===== config.mk =====
export PLATFORM = ihp-sg13g2
export DESIGN_NAME = nabp_swappable_stream
export DESIGN_NICKNAME = d
export VERILOG_FILES = /design/src/rtl/nabp_swappable_stream_pkg.sv /design/src/rtl/nabp_swappable_stream_tap_line_buffer.sv /design/src/rtl/nabp_swappable_stream.sv
export SDC_FILE = /design/constraint.sdc
export NUM_CORES = 1
export LEC_CHECK = 0
export ABC_CLOCK_PERIOD_IN_PS = 3700
export BUFFER_PORTS_ARGS = -buffer_cell sg13g2_buf_1
export CELL_PAD_IN_SITES_DETAIL_PLACEMENT = 0
export CELL_PAD_IN_SITES_GLOBAL_PLACEMENT = 2
export CORE_UTILIZATION = 48
export DETAILED_ROUTE_END_ITERATION = 6
export HOLD_SLACK_MARGIN = 0.05
export PLACE_DENSITY = 0.93
export SLEW_MARGIN = 20
export SYNTH_ARGS = -nofsm -noshare
export SYNTH_HDL_FRONTEND = slang
export SYNTH_HIERARCHICAL = 1
export SYNTH_SLANG_ARGS = --single-unit

===== constraint.sdc =====
create_clock -name clk -period 3.7 [get_ports clk]
set_clock_uncertainty 0.05 [all_clocks]
set_input_delay 0.74 -clock clk [delete_from_list [all_inputs] [get_ports clk]]
set_output_delay 0.74 -clock clk [all_outputs]
set_load 0.01 [all_outputs]

===== src/rtl/nabp_swappable_stream_pkg.sv =====
// nabp_swappable_stream_pkg: shared FSM encoding, derived lengths and address clamp
package nabp_swappable_stream_pkg;
  typedef enum logic [2:0] {
    ST_IDLE, ST_FILL, ST_FILL_DRAIN, ST_SWAP_REQ, ST_SHIFT, ST_SHIFT_DRAIN, ST_NEXT_REQ
  } state_e;
  function automatic int fill_len(input int no_parts, input int part_size);
    return (no_parts - 1) * part_size + 1;
  endfunction
  // Returns {oob, address}; the address saturates to [0, 2^s_w-1].
  function automatic logic [32:0] clamp_addr(input longint i, input int s_w);
    longint mx;
    mx = (longint'(1) << s_w) - 1;
    return i < 0 ? {1'b1, 32'd0} : i > mx ? {1'b1, mx[31:0]} : {1'b0, i[31:0]};
  endfunction
endpackage


===== src/rtl/nabp_swappable_stream_tap_line_buffer.sv =====
// nabp_tap_line_buffer: delay line exposing NO_TAPS taps spaced DISTANCE samples apart
// Ports: clk, rst_n (async low), clr_i (sync clear), en_i (shift), shift_in_i,
//        taps_o (tap k at [k*DATA_W +: DATA_W], tap 0 = newest sample)
module nabp_tap_line_buffer import nabp_swappable_stream_pkg::*; #(
  parameter int NO_TAPS  = 4,
  parameter int DISTANCE = 16,
  parameter int DATA_W   = 12
) (
  input  logic                      clk,
  input  logic                      rst_n,
  input  logic                      clr_i,
  input  logic                      en_i,
  input  logic [DATA_W-1:0]         shift_in_i,
  output logic [NO_TAPS*DATA_W-1:0] taps_o
);
  localparam int LEN = fill_len(NO_TAPS, DISTANCE);
  logic [DATA_W-1:0] sr_q [LEN];
  always_ff @(posedge clk or negedge rst_n)
    if (!rst_n) for (int i = 0; i < LEN; i++) sr_q[i] <= '0;
    else if (clr_i) for (int i = 0; i < LEN; i++) sr_q[i] <= '0;
    else if (en_i) begin
      sr_q[0] <= shift_in_i;
      for (int i = 1; i < LEN; i++) sr_q[i] <= sr_q[i-1];
    end
  for (genvar k = 0; k < NO_TAPS; k++) begin : g_tap
    assign taps_o[k*DATA_W +: DATA_W] = sr_q[k*DISTANCE];
  end
endmodule


===== src/rtl/nabp_swappable_stream.sv =====
// nabp_swappable_stream: fills a PE tap line from filtered RAM, swaps, streams one segment
// Ports: clk, reset_n (async low); swap control sw_start/sw_accu_init/sw_accu_base,
//        sw_swap_ack/sw_next_itr_ack in, sw_busy/sw_swap/sw_next_itr/sw_pe_en out;
//        RAM fr_s_val/fr_s_en out, fr_val in (RD_LAT later); PE taps pe_taps out.
// Option: NABP_SWAPPABLE_OOB_ZERO_EN makes out-of-range samples shift in zero.
module nabp_swappable_stream import nabp_swappable_stream_pkg::*; #(
  parameter int DATA_W    = 12,
  parameter int NO_PARTS  = 4,
  parameter int PART_SIZE = 16,
  parameter int S_W       = 10,
  parameter int ACCU_W    = 18,
  parameter int FRAC_W    = 6,
  parameter int RD_LAT    = 1
) (
  input  logic                       clk,
  input  logic                       reset_n,
  input  logic                       sw_start,
  input  logic [ACCU_W-1:0]          sw_accu_init,
  input  logic [ACCU_W-1:0]          sw_accu_base,
  input  logic                       sw_swap_ack,
  input  logic                       sw_next_itr_ack,
  input  logic [DATA_W-1:0]          fr_val,
  output logic                       sw_busy,
  output logic                       sw_swap,
  output logic                       sw_next_itr,
  output logic                       sw_pe_en,
  output logic [S_W-1:0]             fr_s_val,
  output logic                       fr_s_en,
  output logic [DATA_W*NO_PARTS-1:0] pe_taps
);
  localparam int LF = fill_len(NO_PARTS, PART_SIZE);
  localparam int LS = PART_SIZE;
  localparam int CW = $clog2(LF + 1) + 1;
  state_e state_q, state_d;
  logic [CW-1:0] cnt_q, cnt_d;
  logic [ACCU_W-1:0] accu_q, accu_d, base_q, base_d;
  logic [2:0] pl_q [RD_LAT];
  logic pe_q, clr, en, oob;
  logic signed [ACCU_W-FRAC_W-1:0] ipart;
  logic [32:0] cl;
  logic [31-S_W:0] cl_unused;
  logic [DATA_W-1:0] shift_in;
  assign ipart = accu_q[ACCU_W-1:FRAC_W];
  assign cl = clamp_addr(longint'(ipart), S_W);
  assign cl_unused = cl[31:S_W];
  assign oob = cl[32];
  assign en = state_q == ST_FILL || state_q == ST_SHIFT;
  assign fr_s_en = en;
  assign fr_s_val = en ? cl[S_W-1:0] : '0;
  assign sw_busy = state_q != ST_IDLE;
  assign sw_swap = state_q == ST_SWAP_REQ;
  assign sw_next_itr = state_q == ST_NEXT_REQ;
  assign sw_pe_en = pe_q;
  always_comb begin
    state_d = state_q;
    cnt_d = cnt_q + 1'b1;
    accu_d = accu_q;
    base_d = base_q;
    clr = 1'b0;
    case (state_q)
      ST_IDLE: begin
        cnt_d = '0;
        if (sw_start) begin
          state_d = ST_FILL;
          accu_d = sw_accu_init;
          base_d = sw_accu_base;
          clr = 1'b1;
        end
      end
      ST_FILL: begin
        accu_d = accu_q + base_q;
        if (cnt_q == CW'(LF - 1)) begin
          state_d = ST_FILL_DRAIN;
          cnt_d = '0;
        end
      end
      ST_FILL_DRAIN: if (cnt_q == CW'(RD_LAT - 1)) begin
        state_d = ST_SWAP_REQ;
        cnt_d = '0;
      end
      ST_SWAP_REQ: begin
        cnt_d = '0;
        if (sw_swap_ack) state_d = ST_SHIFT;
      end
      ST_SHIFT: begin
        accu_d = accu_q + base_q;
        if (cnt_q == CW'(LS - 1)) begin
          state_d = ST_SHIFT_DRAIN;
          cnt_d = '0;
        end
      end
      ST_SHIFT_DRAIN: if (cnt_q == CW'(RD_LAT - 1)) begin
        state_d = ST_NEXT_REQ;
        cnt_d = '0;
      end
      ST_NEXT_REQ: begin
        cnt_d = '0;
        if (sw_next_itr_ack) state_d = ST_IDLE;
      end
      default: state_d = ST_IDLE;
    endcase
  end
  // pl_q carries {shift_phase, oob, valid} alongside the RAM read latency.
  always_ff @(posedge clk or negedge reset_n)
    if (!reset_n) begin
      state_q <= ST_IDLE;
      cnt_q <= '0;
      accu_q <= '0;
      base_q <= '0;
      pe_q <= 1'b0;
      for (int i = 0; i < RD_LAT; i++) pl_q[i] <= '0;
    end else begin
      state_q <= state_d;
      cnt_q <= cnt_d;
      accu_q <= accu_d;
      base_q <= base_d;
      pl_q[0] <= {state_q == ST_SHIFT, oob, en};
      for (int i = 1; i < RD_LAT; i++) pl_q[i] <= pl_q[i-1];
      pe_q <= pl_q[RD_LAT-1][0] & pl_q[RD_LAT-1][2];
    end
`ifdef NABP_SWAPPABLE_OOB_ZERO_EN
  assign shift_in = pl_q[RD_LAT-1][1] ? '0 : fr_val;
`else
  logic oob_unused;
  assign oob_unused = pl_q[RD_LAT-1][1];
  assign shift_in = fr_val;
`endif
  nabp_tap_line_buffer #(.NO_TAPS(NO_PARTS), .DISTANCE(PART_SIZE), .DATA_W(DATA_W)) u_lb (
    .clk(clk),
    .rst_n(reset_n),
    .clr_i(clr),
    .en_i(pl_q[RD_LAT-1][0]),
    .shift_in_i(shift_in),
    .taps_o(pe_taps)
  );
endmodule


Word level (Yosys, flattened, before mapping) --
Index checks and enable logic that the tools add are counted.
Storage, ports and cells: word-level logic and storage cells 108, output and inout bits 63, bits of input ports 53, register bits after elaboration 638
Operators by class: reductions and logical operators 12, order comparisons 2, mux-type cells 21, equality and inequality tests 15, $add $sub $neg 2, bitwise gates (word level) 1
Operators by type and width (count):
- 2-to-1 mux 588 bit | 2
- 2-to-1 mux 33 bit | 2
- case mux 18 bit (2 select lines) | 1
- case mux 7 bit (4 select lines) | 1
- 2-to-1 mux 3 bit | 7
- 2-to-1 mux 7 bit | 3
- case mux 3 bit (7 select lines) | 1
- adder 18 bit | 1
- 2-to-1 mux 18 bit | 1
- greater-than comparator 12 x 11 -> 1 bit, second input constant | 1
- < comparator 12 x 1 -> 1 bit, second input constant | 1
- 2-to-1 mux 10 bit | 1
- inequality test 2 bit, second input constant | 5
- equality test 3 bit, second input constant | 3
- adder 7 x 1 -> 7 bit, second input constant | 1
- equality test 7 x 4 -> 1 bit, second input constant | 1
- equality test 7 x 6 -> 1 bit, second input constant | 1
- zero test 7 bit | 1
- AND reduction 7 bit | 1
- equality test 3 x 2 -> 1 bit, second input constant | 2
- inequality test 2 x 1 -> 1 bit, second input constant | 2
- AND reduction 2 bit | 2
- nonzero test 2 bit | 2
- OR reduction 2 bit | 2
- 7 further kinds | 8

Logic depth before layout (Yosys ltp) --
Gate-level depths: netlist of the first run.
depth after elaboration 4, gate-level depth with buffers 11, mapped depth without buffers 9

By module --
Netlist of the first run, hierarchy kept.
By module, submodules not included:
- nabp_tap_line_buffer | area each 53677.2 µm², instances 1, seq. area each 28805.4 µm², cells each 2597
- nabp_swappable_stream | area each 6059.5 µm², instances 1, seq. area each 2400.5 µm², cells each 415

Least setup slack after synthesis of the first run --
Ideal clock, no wire load.
kind register to output, start reg state_q[2], end out fr_s_val[0], path buffers 3, stages on the path, launching flop included 8, slack 1.872 ns, required time 2.910 ns, data arrival time 1.038 ns, cell sequence dfrbpq_1 -> buf_1 -> buf_1 -> nand2b_1 -> a21oi_1 -> nand2b_1 -> buf_1 -> a21oi_1
Between the ends: cells in the longest elaborated chain, start to end 3, elaborated cells on any way between the ends 4, those cells by class eq/ne (2); mux (1); reduce/logical (1)
Ends and longest elaborated chain:
- start: declaration | line nabp_swappable_stream.sv:34 | state_e state_q, state_d;
- start signal: assignment | line nabp_swappable_stream.sv:113 | state_q <= state_d;
- equality test 3 x 1 -> 1 bit or equality test 3 bit (tied branches) | line nabp_swappable_stream.sv:47 | assign en = state_q == ST_FILL || state_q == ST_SHIFT;
- logical OR 1 bit (*) | line nabp_swappable_stream.sv:47
- net fr_s_en | line nabp_swappable_stream.sv:28 | output logic fr_s_en,
- 2-to-1 mux 10 bit (*) | line nabp_swappable_stream.sv:49 | assign fr_s_val = en ? cl[S_W-1:0] : '0;
- end: declaration | line nabp_swappable_stream.sv:27 | output logic [S_W-1:0] fr_s_val,
Mark *: on every way through the listed nets, which the timed path passes. The rest lies on a longest branch.

Final worst setup path of the first run --
start reg state_q[2], end reg u_lb/sr_q[570] (netlist name)
Between the ends: cells in the longest elaborated chain, start to end 3, elaborated cells on any way between the ends 4, those cells by class mux (2); reduce/logical (2)
Ends and longest elaborated chain:
- zero test 3 bit (*) | line nabp_swappable_stream.sv:60 | case (state_q)
- 2-to-1 mux 1 bit (*) | line nabp_swappable_stream.sv:60
- net clr | line nabp_swappable_stream.sv:38 | logic pe_q, clr, en, oob;
- 2-to-1 mux 588 bit or nonzero test 2 bit (tied branches)
- end: declaration | line nabp_swappable_stream_tap_line_buffer.sv:17 | logic [DATA_W-1:0] sr_q [LEN];
Marked as above. A chain may end at the register's enable or synchronous reset.

==> impl_metrics.tcl, run 1 <==
set metrics [dict create \
    die_y_um 388 \
    cts_inserted_buffers 97 \
    crit_fanout 8 \
    synth_top_area_cell "dfrbpq_1" \
    start_kind "register" \
    grt_pass1_wl_um 138000 \
    rrSetupSlack_ns 1.32 \
    crit_arrival_ns 2.55 \
    vias_per_cell 6.09 \
    synth_top_area_share_pct 52.2 \
    maxSlewViolCount 0 \
    netlist_area_sq_um 59700 \
    final.setup.tns_ns 0 \
    start_util_pct 48.8 \
    stdcell_count 3378 \
    hold-worst-slack_ns 0.211 \
    seq_area_frac_synth_pct 52.2 \
    area_growth_pct 4.80 \
    postSynthCellCount 3012 \
    cts_tree "built" \
    routedWlPerCell_um 24.7 \
    antenna_cells 0 \
    p_leak_nw 4140 \
    clock_sinks 637 \
    worst_slew_pin_slew_ns 0.480 \
    cts_max_level 4 \
    final_antenna_net_count 0 \
    via_count 20600 \
    first_pass_iters 5 \
    ir_drop_mv 15.3 \
    finalCritPeriodShare_pct 64.3 \
    yosysUniqueCellTypes 35 \
    rsz0062_at_grt "false" \
    ctsLongestPathBuffers 3 \
    drc_errors 0 \
    crit_type "reg2reg" \
    hold_viol_final 0 \
    drv_fanout 1 \
    hold_depth 1 \
    r2r-start "state_q[2]$_DFFE_PN0P_" \
    syn_area_per_cell_sq_um 19.8 \
    cp-end-kind "register" \
    drive_gt1_share_pct 34.5 \
    violations "max-fanout violations" \
    r2r_end "u_lb/sr_q[570]$_DFFE_PN0P_" \
    initialDrtViolationCount 816 \
    ctsHoldBuffers 0 \
    grt_max_degree 17 \
    nWellTaps 0 \
    synthTopCellsByCount "637 x dfrbpq_1, 596 x nand2b_1, 540 x nand2_2" \
    dp.final_hpwl_um 61300 \
    synth-seq-cells 637 \
    r2r_cells 9 \
    finish.utilization_pct 51.1 \
    num-fill-cells 6673 \
    fin_nets 3432 \
    hold_class "reg2reg" \
    min_to "sw_pe_en$_DFF_PN0_" \
    io_buffers 115 \
    ys.flop_type "dfrbpq_1" \
    ctsResizeCount 0 \
    dieWidth_um 388 \
    synthTopCellsByArea "dfrbpq_1 52%, a21oi_2 12%, nand2_2 9.8%" \
    outcome "finished with violations" \
    maxCapViolCount 0 \
    first_global_vias 22200 \
    period_needed_ns 2.38 \
    core-area_sq_um 123000 \
    track_usage_pct 7.25 \
    p_per_area_nw_per_um2 394 \
    wirelength_um 83300 \
    slew_headroom_pct 80.9 \
    syn-num-nets 3065 \
    fmax_ghz 0.420 \
    setup_viol 0 \
    die_area_sq_um 150000 \
    io_pins 116 \
    multi_input_area_sq_um 22800 \
    synth.most_common_cell "dfrbpq_1" \
    root_buffer "buf_16" \
    postCtsSetupBuffers 0 \
    synth_warnings 4 \
    crit_required_ns 3.86 \
    dpl.cell_count 3280 \
    seqCellArea_sq_um 31200 \
    grt_overflow 0 \
    clkLatencyLatePin_ns 0.34 \
    antenna_found_initial 0 \
    rows 92 \
    clkSlewWorstSetupHoldPaths_ns 0.02 \
    min_from "pl_q[2]$_DFF_PN0_" \
    place_congestion 0.482 \
]
==> critical path: stages (launching register included) <==
cell      delay, ns
dfrbpq_1       0.22
nor3_1         0.37
nand2_1        0.30
inv_1          0.37
buf_2          0.21
buf_2          0.17
buf_2          0.17
buf_1          0.16
buf_1          0.17
a21oi_1        0.06
==> metal layers <==
layer	vias up	GRT usage, %	wire length (um)
Metal1	11100	-	-
Metal2	9385	18.7	47400
Metal3	135	11.0	35100
Metal4	0	0	846
Metal5	-	0	0
==> cell families after synthesis <==
family	share of synthesized area [%]
buf+inv	9.61
compound gates	15.2
flops	52.2
xor+xnor	0.535
mux	0.671
simple gates	21.8
==> where the power goes <==
part | switching, mW | internal (mW)
Combinational | 3.18 | 2.70
Sequential | 0.940 | 12.0
Clock | 1.98 | 3.83
==> sequential cells by signal (all words and copies together) (netlist names) <==
name,count
base_q,18
sw_pe_en,1
u_lb/taps_o,48
state_q,3
accu_q,18
cnt_q,7
pl_q,2
u_lb/sr_q,540
==> layout make-up <==
type	count	area share [%]
Multi-Input combinational cell	2065	36.4
Inverter	27	0.235
Sequential cell	637	49.8
Timing Repair Buffer	551	6.45
Clock buffer	98	7.07
==> cells in the final DEF, fill, tap and decap left out, types with 7 or more instances in the layout <==
master    synthesis  routed
buf_2            36      18
nand4_1           7       7
o21ai_1          44      44
dfrbpq_1        637     637
xor2_1           12      12
and3_1            7       7
buf_16           63      97
a21oi_1         113     113
nand3_1          22      22
nand2_2         540     540
a21oi_2         501     501
nand2b_1        596     596
a22oi_1          15      15
nor4_1            8       8
a21o_1           12      12
buf_1            72     532
xnor2_1          10      10
nand2_1          76      76
nor3_1           13      13
mux2_1           21      21
inv_1            27      27
nor2_1           34      34
==> worst max path at each step <==
stage / startpoint / endpoint / cells past startpoint
finish: state_q[2]$_DFFE_PN0P_ / u_lb/sr_q[570]$_DFFE_PN0P_ / 9
floorplan: state_q[2]$_DFFE_PN0P_ / fr_s_val[0] / 7
detailed placement: sw_start / u_lb/sr_q[460]$_DFFE_PN0P_ / 8
CTS: state_q[2]$_DFFE_PN0P_ / u_lb/sr_q[245]$_DFFE_PN0P_ / 8
global route: state_q[2]$_DFFE_PN0P_ / u_lb/sr_q[474]$_DFFE_PN0P_ / 8
global placement: sw_start / u_lb/sr_q[119]$_DFFE_PN0P_ / 8
==> through the flow <==
| step | total power [mW] | setup WS (ns) | cell area (sq um) |
|---|---|---|---|
| 2_1_floorplan | 19.1 | 1.87 | 59700 |
| 3_3_place_gp | 18.7 | 1.20 | 58200 |
| 3_5_place_dp | 18.9 | 1.13 | 58200 |
| 4_1_cts | 24.8 | 1.22 | 62600 |
| 5_1_grt | 25.8 | 0.986 | 62600 |
| 6_report | 24.7 | 1.32 | 62600 |
Note: power is estimated with default switching activity, not from simulation.
==> inputs of run 2 (changes only) <==
ABC_AREA = 1   (was default)
ABC_CLOCK_PERIOD_IN_PS = 2000   (was 3700)
CORE_UTILIZATION = 39   (was 48)
PLACE_DENSITY = 0.83   (was 0.93)
clock period = 2 ns   (was 3.7 ns; I/O delays follow)
==> run 2 against run 1 <==
The run ends with max-fanout violations, negative setup slack unresolved. Flip-flop and latch count did not move. Worst hold slack got worse by 0.037 ns. Register-to-register slack got worse by 1.4 ns. Core utilization fell by 8.0 points. Routed wire length rose by 0.32%. Sequential share of layout area rose by 2.5 points. Highest routed layer unchanged.
==> impl_metrics.tcl, run 2 <==
set metrics [dict create \
    cts_tree "built" \
    layout_common_cells "651 x nand2_1, 634 x dfrbpq_1, 614 x nand2_2, 607 x nand3_1, 541 x buf_1" \
    netlist_area_sq_um 54600 \
    place_ws_ns -0.0196 \
    yosysUniqueCellTypes 30 \
    seqCellArea_sq_um 31200 \
    synth_top_area_share_pct 57.2 \
    cp-end-kind "register" \
    setup_viol 1 \
    start_util_pct 39.5 \
    clkLatencyLatePin_ns 0.34 \
    fmax_ghz 0.471 \
    clock_sinks 637 \
    drive_gt1_share_pct 23.2 \
    p_leak_nw 5330 \
    ir_drop_mv 24.5 \
    maxCapViolCount 0 \
    placed_cell_area_sq_um 54900 \
    cp_slowest_cell "dfrbpq_2" \
    cp_num_buf_inv 18 \
    clkSlewWorstSetupHoldPaths_ns 0.02 \
    layout_commonest_cell "nand2_1" \
    synth.most_common_cell "nand2_1" \
    crit_top_cell "buf_1" \
    ys.flop_type "dfrbpq_1" \
    rsz0062_at_grt "true" \
    p_per_area_nw_per_um2 510 \
    worst_slew_pin_slew_ns 0.302 \
    via_count 20400 \
    first_pass_iters 5 \
    dieWidth_um 409 \
    crit_fanout 3 \
    seq_area_frac_synth_pct 57.2 \
    hold_viol_final 0 \
    synthTopCellsByCount "656 x nand2_1, 637 x dfrbpq_1, 609 x nand2_2" \
    ctsLongestPathBuffers 3 \
    synth_top_area_cell "dfrbpq_1" \
    area_growth_pct 9.17 \
    wirelength_um 83600 \
    core-area_sq_um 138000 \
    start_kind "register" \
    nWellTaps 0 \
    fin_nets 3521 \
    syn_area_per_cell_sq_um 18.2 \
    crit_chain "xor2_1 > buf_1 > buf_1 > buf_1 > buf_1 > buf_1 > buf_1 > buf_1 > buf_1 > buf_1 > buf_1 > buf_1 > buf_1 > buf_1 > buf_1 > buf_1 > buf_1 > buf_1 > buf_1 > nand2b_1 > nand3_1 > a22oi_1" \
    antenna_cells 0 \
    critPathMaxStageDelay_ns 0.20 \
    track_usage_pct 6.56 \
    crit_required_ns 2.16 \
    io_pins 116 \
    grt_overflow 0 \
    die_area_sq_um 167000 \
    synth_warnings 4 \
    slew_headroom_pct 88.0 \
    largest_reg_flops 540 \
    grt_max_degree 17 \
    finalCritPeriodShare_pct 106 \
    dp.final_hpwl_um 62800 \
    largest_register "u_lb/sr_q" \
    path_delay_family "buffers and inverters" \
    drv_fanout 1 \
    root_buffer "buf_16" \
    first_global_vias 22000 \
    multi_input_area_sq_um 18700 \
    outcome "finished with violations" \
    period_needed_ns 2.12 \
    vias_per_cell 5.89 \
    stdcell_count 3467 \
    final_antenna_net_count 0 \
    routedWlPerCell_um 24.1 \
    io_buffers 115 \
    fin_area_sq_um 59600 \
    grt_pass1_wl_um 138000 \
    dpl.cell_count 3339 \
    num-fill-cells 8208 \
    hold-worst-slack_ns 0.174 \
    cts_max_level 4 \
    synth-seq-cells 637 \
    cts_inserted_buffers 97 \
    drc_errors 0 \
    place_congestion 0.504 \
    die_y_um 409 \
    rrSetupSlack_ns -0.12 \
    rows 98 \
    crit_arrival_ns 2.28 \
    crit_type "reg2reg" \
    violations "max-fanout violations, negative setup slack" \
    hold_class "in2reg" \
    initialDrtViolationCount 908 \
    fin_ws_ns -0.121 \
    antenna_found_initial 0 \
    postSynthCellCount 3006 \
    syn-num-nets 3059 \
    synthTopCellsByArea "dfrbpq_1 57%, nand2_2 12%, nand3_1 10%" \
    maxSlewViolCount 0 \
]
run 2: cell types whose count changed in the layout (fill, tap and decap cells not counted), moves of 10 or more:
| cell | change |
|---|---|
| a21oi_1 | -88 |
| a21oi_2 | -501 |
| a22oi_1 | -10 |
| buf_2 | +38 |
| buf_4 | +11 |
| buf_8 | +12 |
| inv_1 | +39 |
| mux2_1 | -12 |
| nand2_1 | +575 |
| nand2_2 | +74 |
| nand2b_1 | -583 |
| nand3_1 | +585 |
| nor2_1 | -12 |
run 2: power by group:
group          switching (mW)  internal [mW]  total (mW)
Sequential              0.324           17.7        18.0
Clock                    3.66           7.08        10.7
Combinational           0.938          0.738        1.68
Total                    4.92           25.5        30.4
run 2: cell type report:
cell class	instances	share of cell area [%]
timing repair buffer	621	8.21
clock buffer	98	7.42
inverter	70	0.658
sequential	637	52.4
multi-input combinational	2041	31.3
run 2: repair_timing:
action,CTS,global route
pin swaps,0,5
hold buffers,0,0
gates resized for setup,2,13
endpoints found under the setup margin,7,27
setup buffers,2,28
run 2: path summary, 6_finish.rpt:
path                                  startpoint                          to  cells after the start
setup / recovery           base_q[1]$_DFFE_PN0P_       accu_q[1]$_DFFE_PN0P_                     22
hold / removal                   sw_accu_base[8]       base_q[8]$_DFFE_PN0P_                      3
setup reg to reg           base_q[1]$_DFFE_PN0P_       accu_q[1]$_DFFE_PN0P_                     22
hold reg to reg                pl_q[2]$_DFF_PN0_          sw_pe_en$_DFF_PN0_                      2
max in group asynchronous                reset_n   u_lb/sr_q[43]$_DFFE_PN0P_                      6
min in group asynchronous                reset_n  u_lb/sr_q[380]$_DFFE_PN0P_                      1
run 2: kinds of logic after synthesis:
kind of cell	after synthesis	share of synthesized area, %
xor+xnor	10	0.266
flops	637	57.2
compound gates	86	1.61
simple gates	1935	32.0
mux	10	0.336
buf+inv	328	8.66
run 2: per-layer routing:
| metal | GRT usage (%) | share of wire, % | wire [um] | up-vias |
|---|---|---|---|---|
| Metal2 | 16.3 | 56 | 46900 | 9149 |
| Metal3 | 10.4 | 43 | 36000 | 125 |
| Metal5 | 0 | 0 | 0 | - |
| Metal1 | - | - | - | 11100 |
| Metal4 | 0.0499 | 0.80 | 672 | 0 |
run 2: worst register-to-register path: stages, from the launching register on:
cell and delay (ns):
dfrbpq_2 0.20, xor2_1 0.16, buf_1 0.10, buf_1 0.08
buf_1 0.08, buf_1 0.08, buf_1 0.06, buf_1 0.06
buf_1 0.06, buf_1 0.07, buf_1 0.08, buf_1 0.09
buf_1 0.08, buf_1 0.07, buf_1 0.07, buf_1 0.07
buf_1 0.07, buf_1 0.07, buf_1 0.07, buf_1 0.06
nand2b_1 0.07, nand3_1 0.10, a22oi_1 0.10
run 2: stage by stage:
stage / setup TNS, ns / power, mW / util (%)
detailed placement: -0.0359 / 19.6 / 39.7
finish: -0.121 / 30.4 / 43.1
global placement: 0 / 19.6 / 39.7
CTS: 0 / 30.5 / 42.9
floorplan: 0 / 19.1 / -
global route: -1.24 / 31.3 / 43.1
==> inputs of run 3 (changes only) <==
CORE_MARGIN = 25   (was default)
PLACE_DENSITY = default   (was 0.83)
PLACE_DENSITY_LB_ADDON = 0.1   (was default)
==> run 3 against run 2 <==
The run ends with max-fanout violations unresolved. Setup slack better by 0.14 ns. Worst hold slack about the same. Critical path depth down 2. Routed wire length increased by 7.7%. Non-clock buffer count increased by 19. Clock power is essentially flat. Combinational power about the same. Fmax is 6.9% higher. Power up 0.11%. Die area grew 7.5%. Flip-flop and latch count unchanged. Critical endpoint is now accu_q[14]$_DFFE_PN0P_.
==> impl_metrics.tcl, run 3 (synthesized netlist as in run 2, its figures left out) <==
set metrics [dict create \
    outcome "finished with violations" \
    violations "max-fanout violations" \
    initialDrtViolationCount 795 \
    antenna_found_initial 0 \
    fin_ws_ns 0.0155 \
    finish.utilization_pct 43.8 \
    crit_type "reg2reg" \
    first_pass_iters 4 \
    rows 98 \
    crit_required_ns 2.16 \
    root_buffer "buf_16" \
    slew_headroom_pct 85.8 \
    die_y_um 424 \
    largest_register "u_lb/sr_q" \
    track_usage_pct 6.60 \
    grt_overflow 0 \
    maxSlewViolCount 0 \
    largest_reg_flops 540 \
    antenna_cells 0 \
    hold-worst-slack_ns 0.174 \
    cp-end-kind "register" \
    io_pins 116 \
    wirelength_um 90000 \
    nWellTaps 0 \
    first_global_vias 22700 \
    num-fill-cells 8295 \
    ir_drop_mv 39.9 \
    drc_errors 0 \
    ctsLongestPathBuffers 3 \
    final_antenna_net_count 0 \
    rsz0062_at_grt "true" \
    start_kind "register" \
    area_growth_pct 10.9 \
    crit_fanout 3 \
    grt_max_degree 17 \
    clkSlewWorstSetupHoldPaths_ns 0.02 \
    grt_pass1_wl_um 146000 \
    dieWidth_um 424 \
    layout_commonest_cell "nand2_1" \
    maxCapViolCount 0 \
    worst_slew_pin_slew_ns 0.357 \
    p_leak_nw 5270 \
    drive_gt1_share_pct 25.6 \
    vias_per_cell 5.88 \
    p_total_mw 30.4 \
    core-area_sq_um 138000 \
    finalCritPeriodShare_pct 99.2 \
    period_needed_ns 1.98 \
    clock_sinks 637 \
    place_congestion 0.488 \
    fmax_ghz 0.504 \
    p_per_area_nw_per_um2 503 \
    clkLatencyLatePin_ns 0.35 \
    cts_tree "built" \
    die_area_sq_um 180000 \
    via_count 20500 \
    cts_max_level 4 \
    cts_inserted_buffers 97 \
    drv_fanout 1 \
    hold_class "in2reg" \
    crit_arrival_ns 2.15 \
    dp.final_hpwl_um 67300 \
    start_util_pct 39.5 \
    routedWlPerCell_um 25.8 \
    layout_common_cells "650 x nand2_1, 635 x dfrbpq_1, 615 x nand2_2, 607 x nand3_1, 469 x buf_1" \
    hold_viol_final 0 \
    place_ws_ns -0.193 \
    fin_nets 3540 \
    setup_viol 0 \
    io_buffers 115 \
]
[run 3: cell count changes in the layout (fill, tap and decap cells not counted), moves of 2 or more]
cell    previous run  this run
buf_16            97        99
buf_2             56        86
buf_8             13        42
buf_1            541       469
buf_4             12        41
[run 3: worst max-delay path, cell delays in order (launching register included)]
cell and delay (ns):
dfrbpq_2 0.19, xor2_1 0.14, nand2_2 0.10, nand2_2 0.04
nand3_1 0.12, nand2_1 0.07, nand2b_2 0.06, nand2b_2 0.04
nand3_1 0.11, nand2_2 0.06, nand3_1 0.11, nand2_2 0.05
nand3_1 0.11, nand2_2 0.06, nand3_1 0.11, nand2_2 0.06
buf_1 0.08, nand2_2 0.05, xnor2_1 0.10, a21oi_1 0.07
nand2b_1 0.08
[run 3: what timing repair did]
item,in CTS,in global routing
hold endpoints to repair,0,1
hold buffers,0,1
endpoints found under the setup margin,80,15
pin swaps,1,7
setup buffers,4,15
resized for setup,1,14
[run 3: final cells by class]
cell class / instances / area (sq um) / area share, %
inverters: 70 / 392 / 0.647
multi-input cells: 2041 / 18700 / 30.8
flip-flops and latches: 637 / 31200 / 51.5
clock buffers: 98 / 4420 / 7.30
repair buffers: 640 / 5850 / 9.67
[run 3: path summary, 6_finish.rpt]
path	startpoint	to	slack [ns]	cells after the start
setup / recovery	accu_q[1]$_DFFE_PN0P_	accu_q[14]$_DFFE_PN0P_	0.02	20
hold / removal	fr_val[3]	u_lb/taps_o[3]$_DFFE_PN0P_	0.17	3
setup reg to reg	accu_q[1]$_DFFE_PN0P_	accu_q[14]$_DFFE_PN0P_	0.02	20
hold reg to reg	cnt_q[0]$_DFF_PN0_	cnt_q[0]$_DFF_PN0_	0.22	1
max in group asynchronous	reset_n	u_lb/sr_q[163]$_DFFE_PN0P_	0.73	6
min in group asynchronous	reset_n	u_lb/sr_q[542]$_DFFE_PN0P_	0.61	2
[run 3: power breakdown]
| part | total [mW] | internal [mW] | switching, mW |
|---|---|---|---|
| clock | 10.8 | 7.08 | 3.72 |
| sequential | 18.0 | 17.7 | 0.315 |
| combinational | 1.66 | 0.729 | 0.926 |
[run 3: per-stage QoR]
stage / TNS, ns / cells / cell area [sq um]
3_5_place_dp: -12.65 / 3368 / 55900
3_3_place_gp: 0 / 3365 / 55900
6_report: 0 / 3486 / 60600
2_1_floorplan: 0 / 3006 / 54600
5_1_grt: -0.523 / 3486 / 60600
4_1_cts: 0 / 3470 / 60400
[run 3: per-layer routing]
layer | track usage (%) | vias to the layer above | wire length [um]
Metal5 | 0 | - | 2
Metal4 | 0 | 2 | 549
Metal3 | 10.9 | 104 | 40300
Metal2 | 15.9 | 9206 | 49200
Metal1 | - | 11200 | -
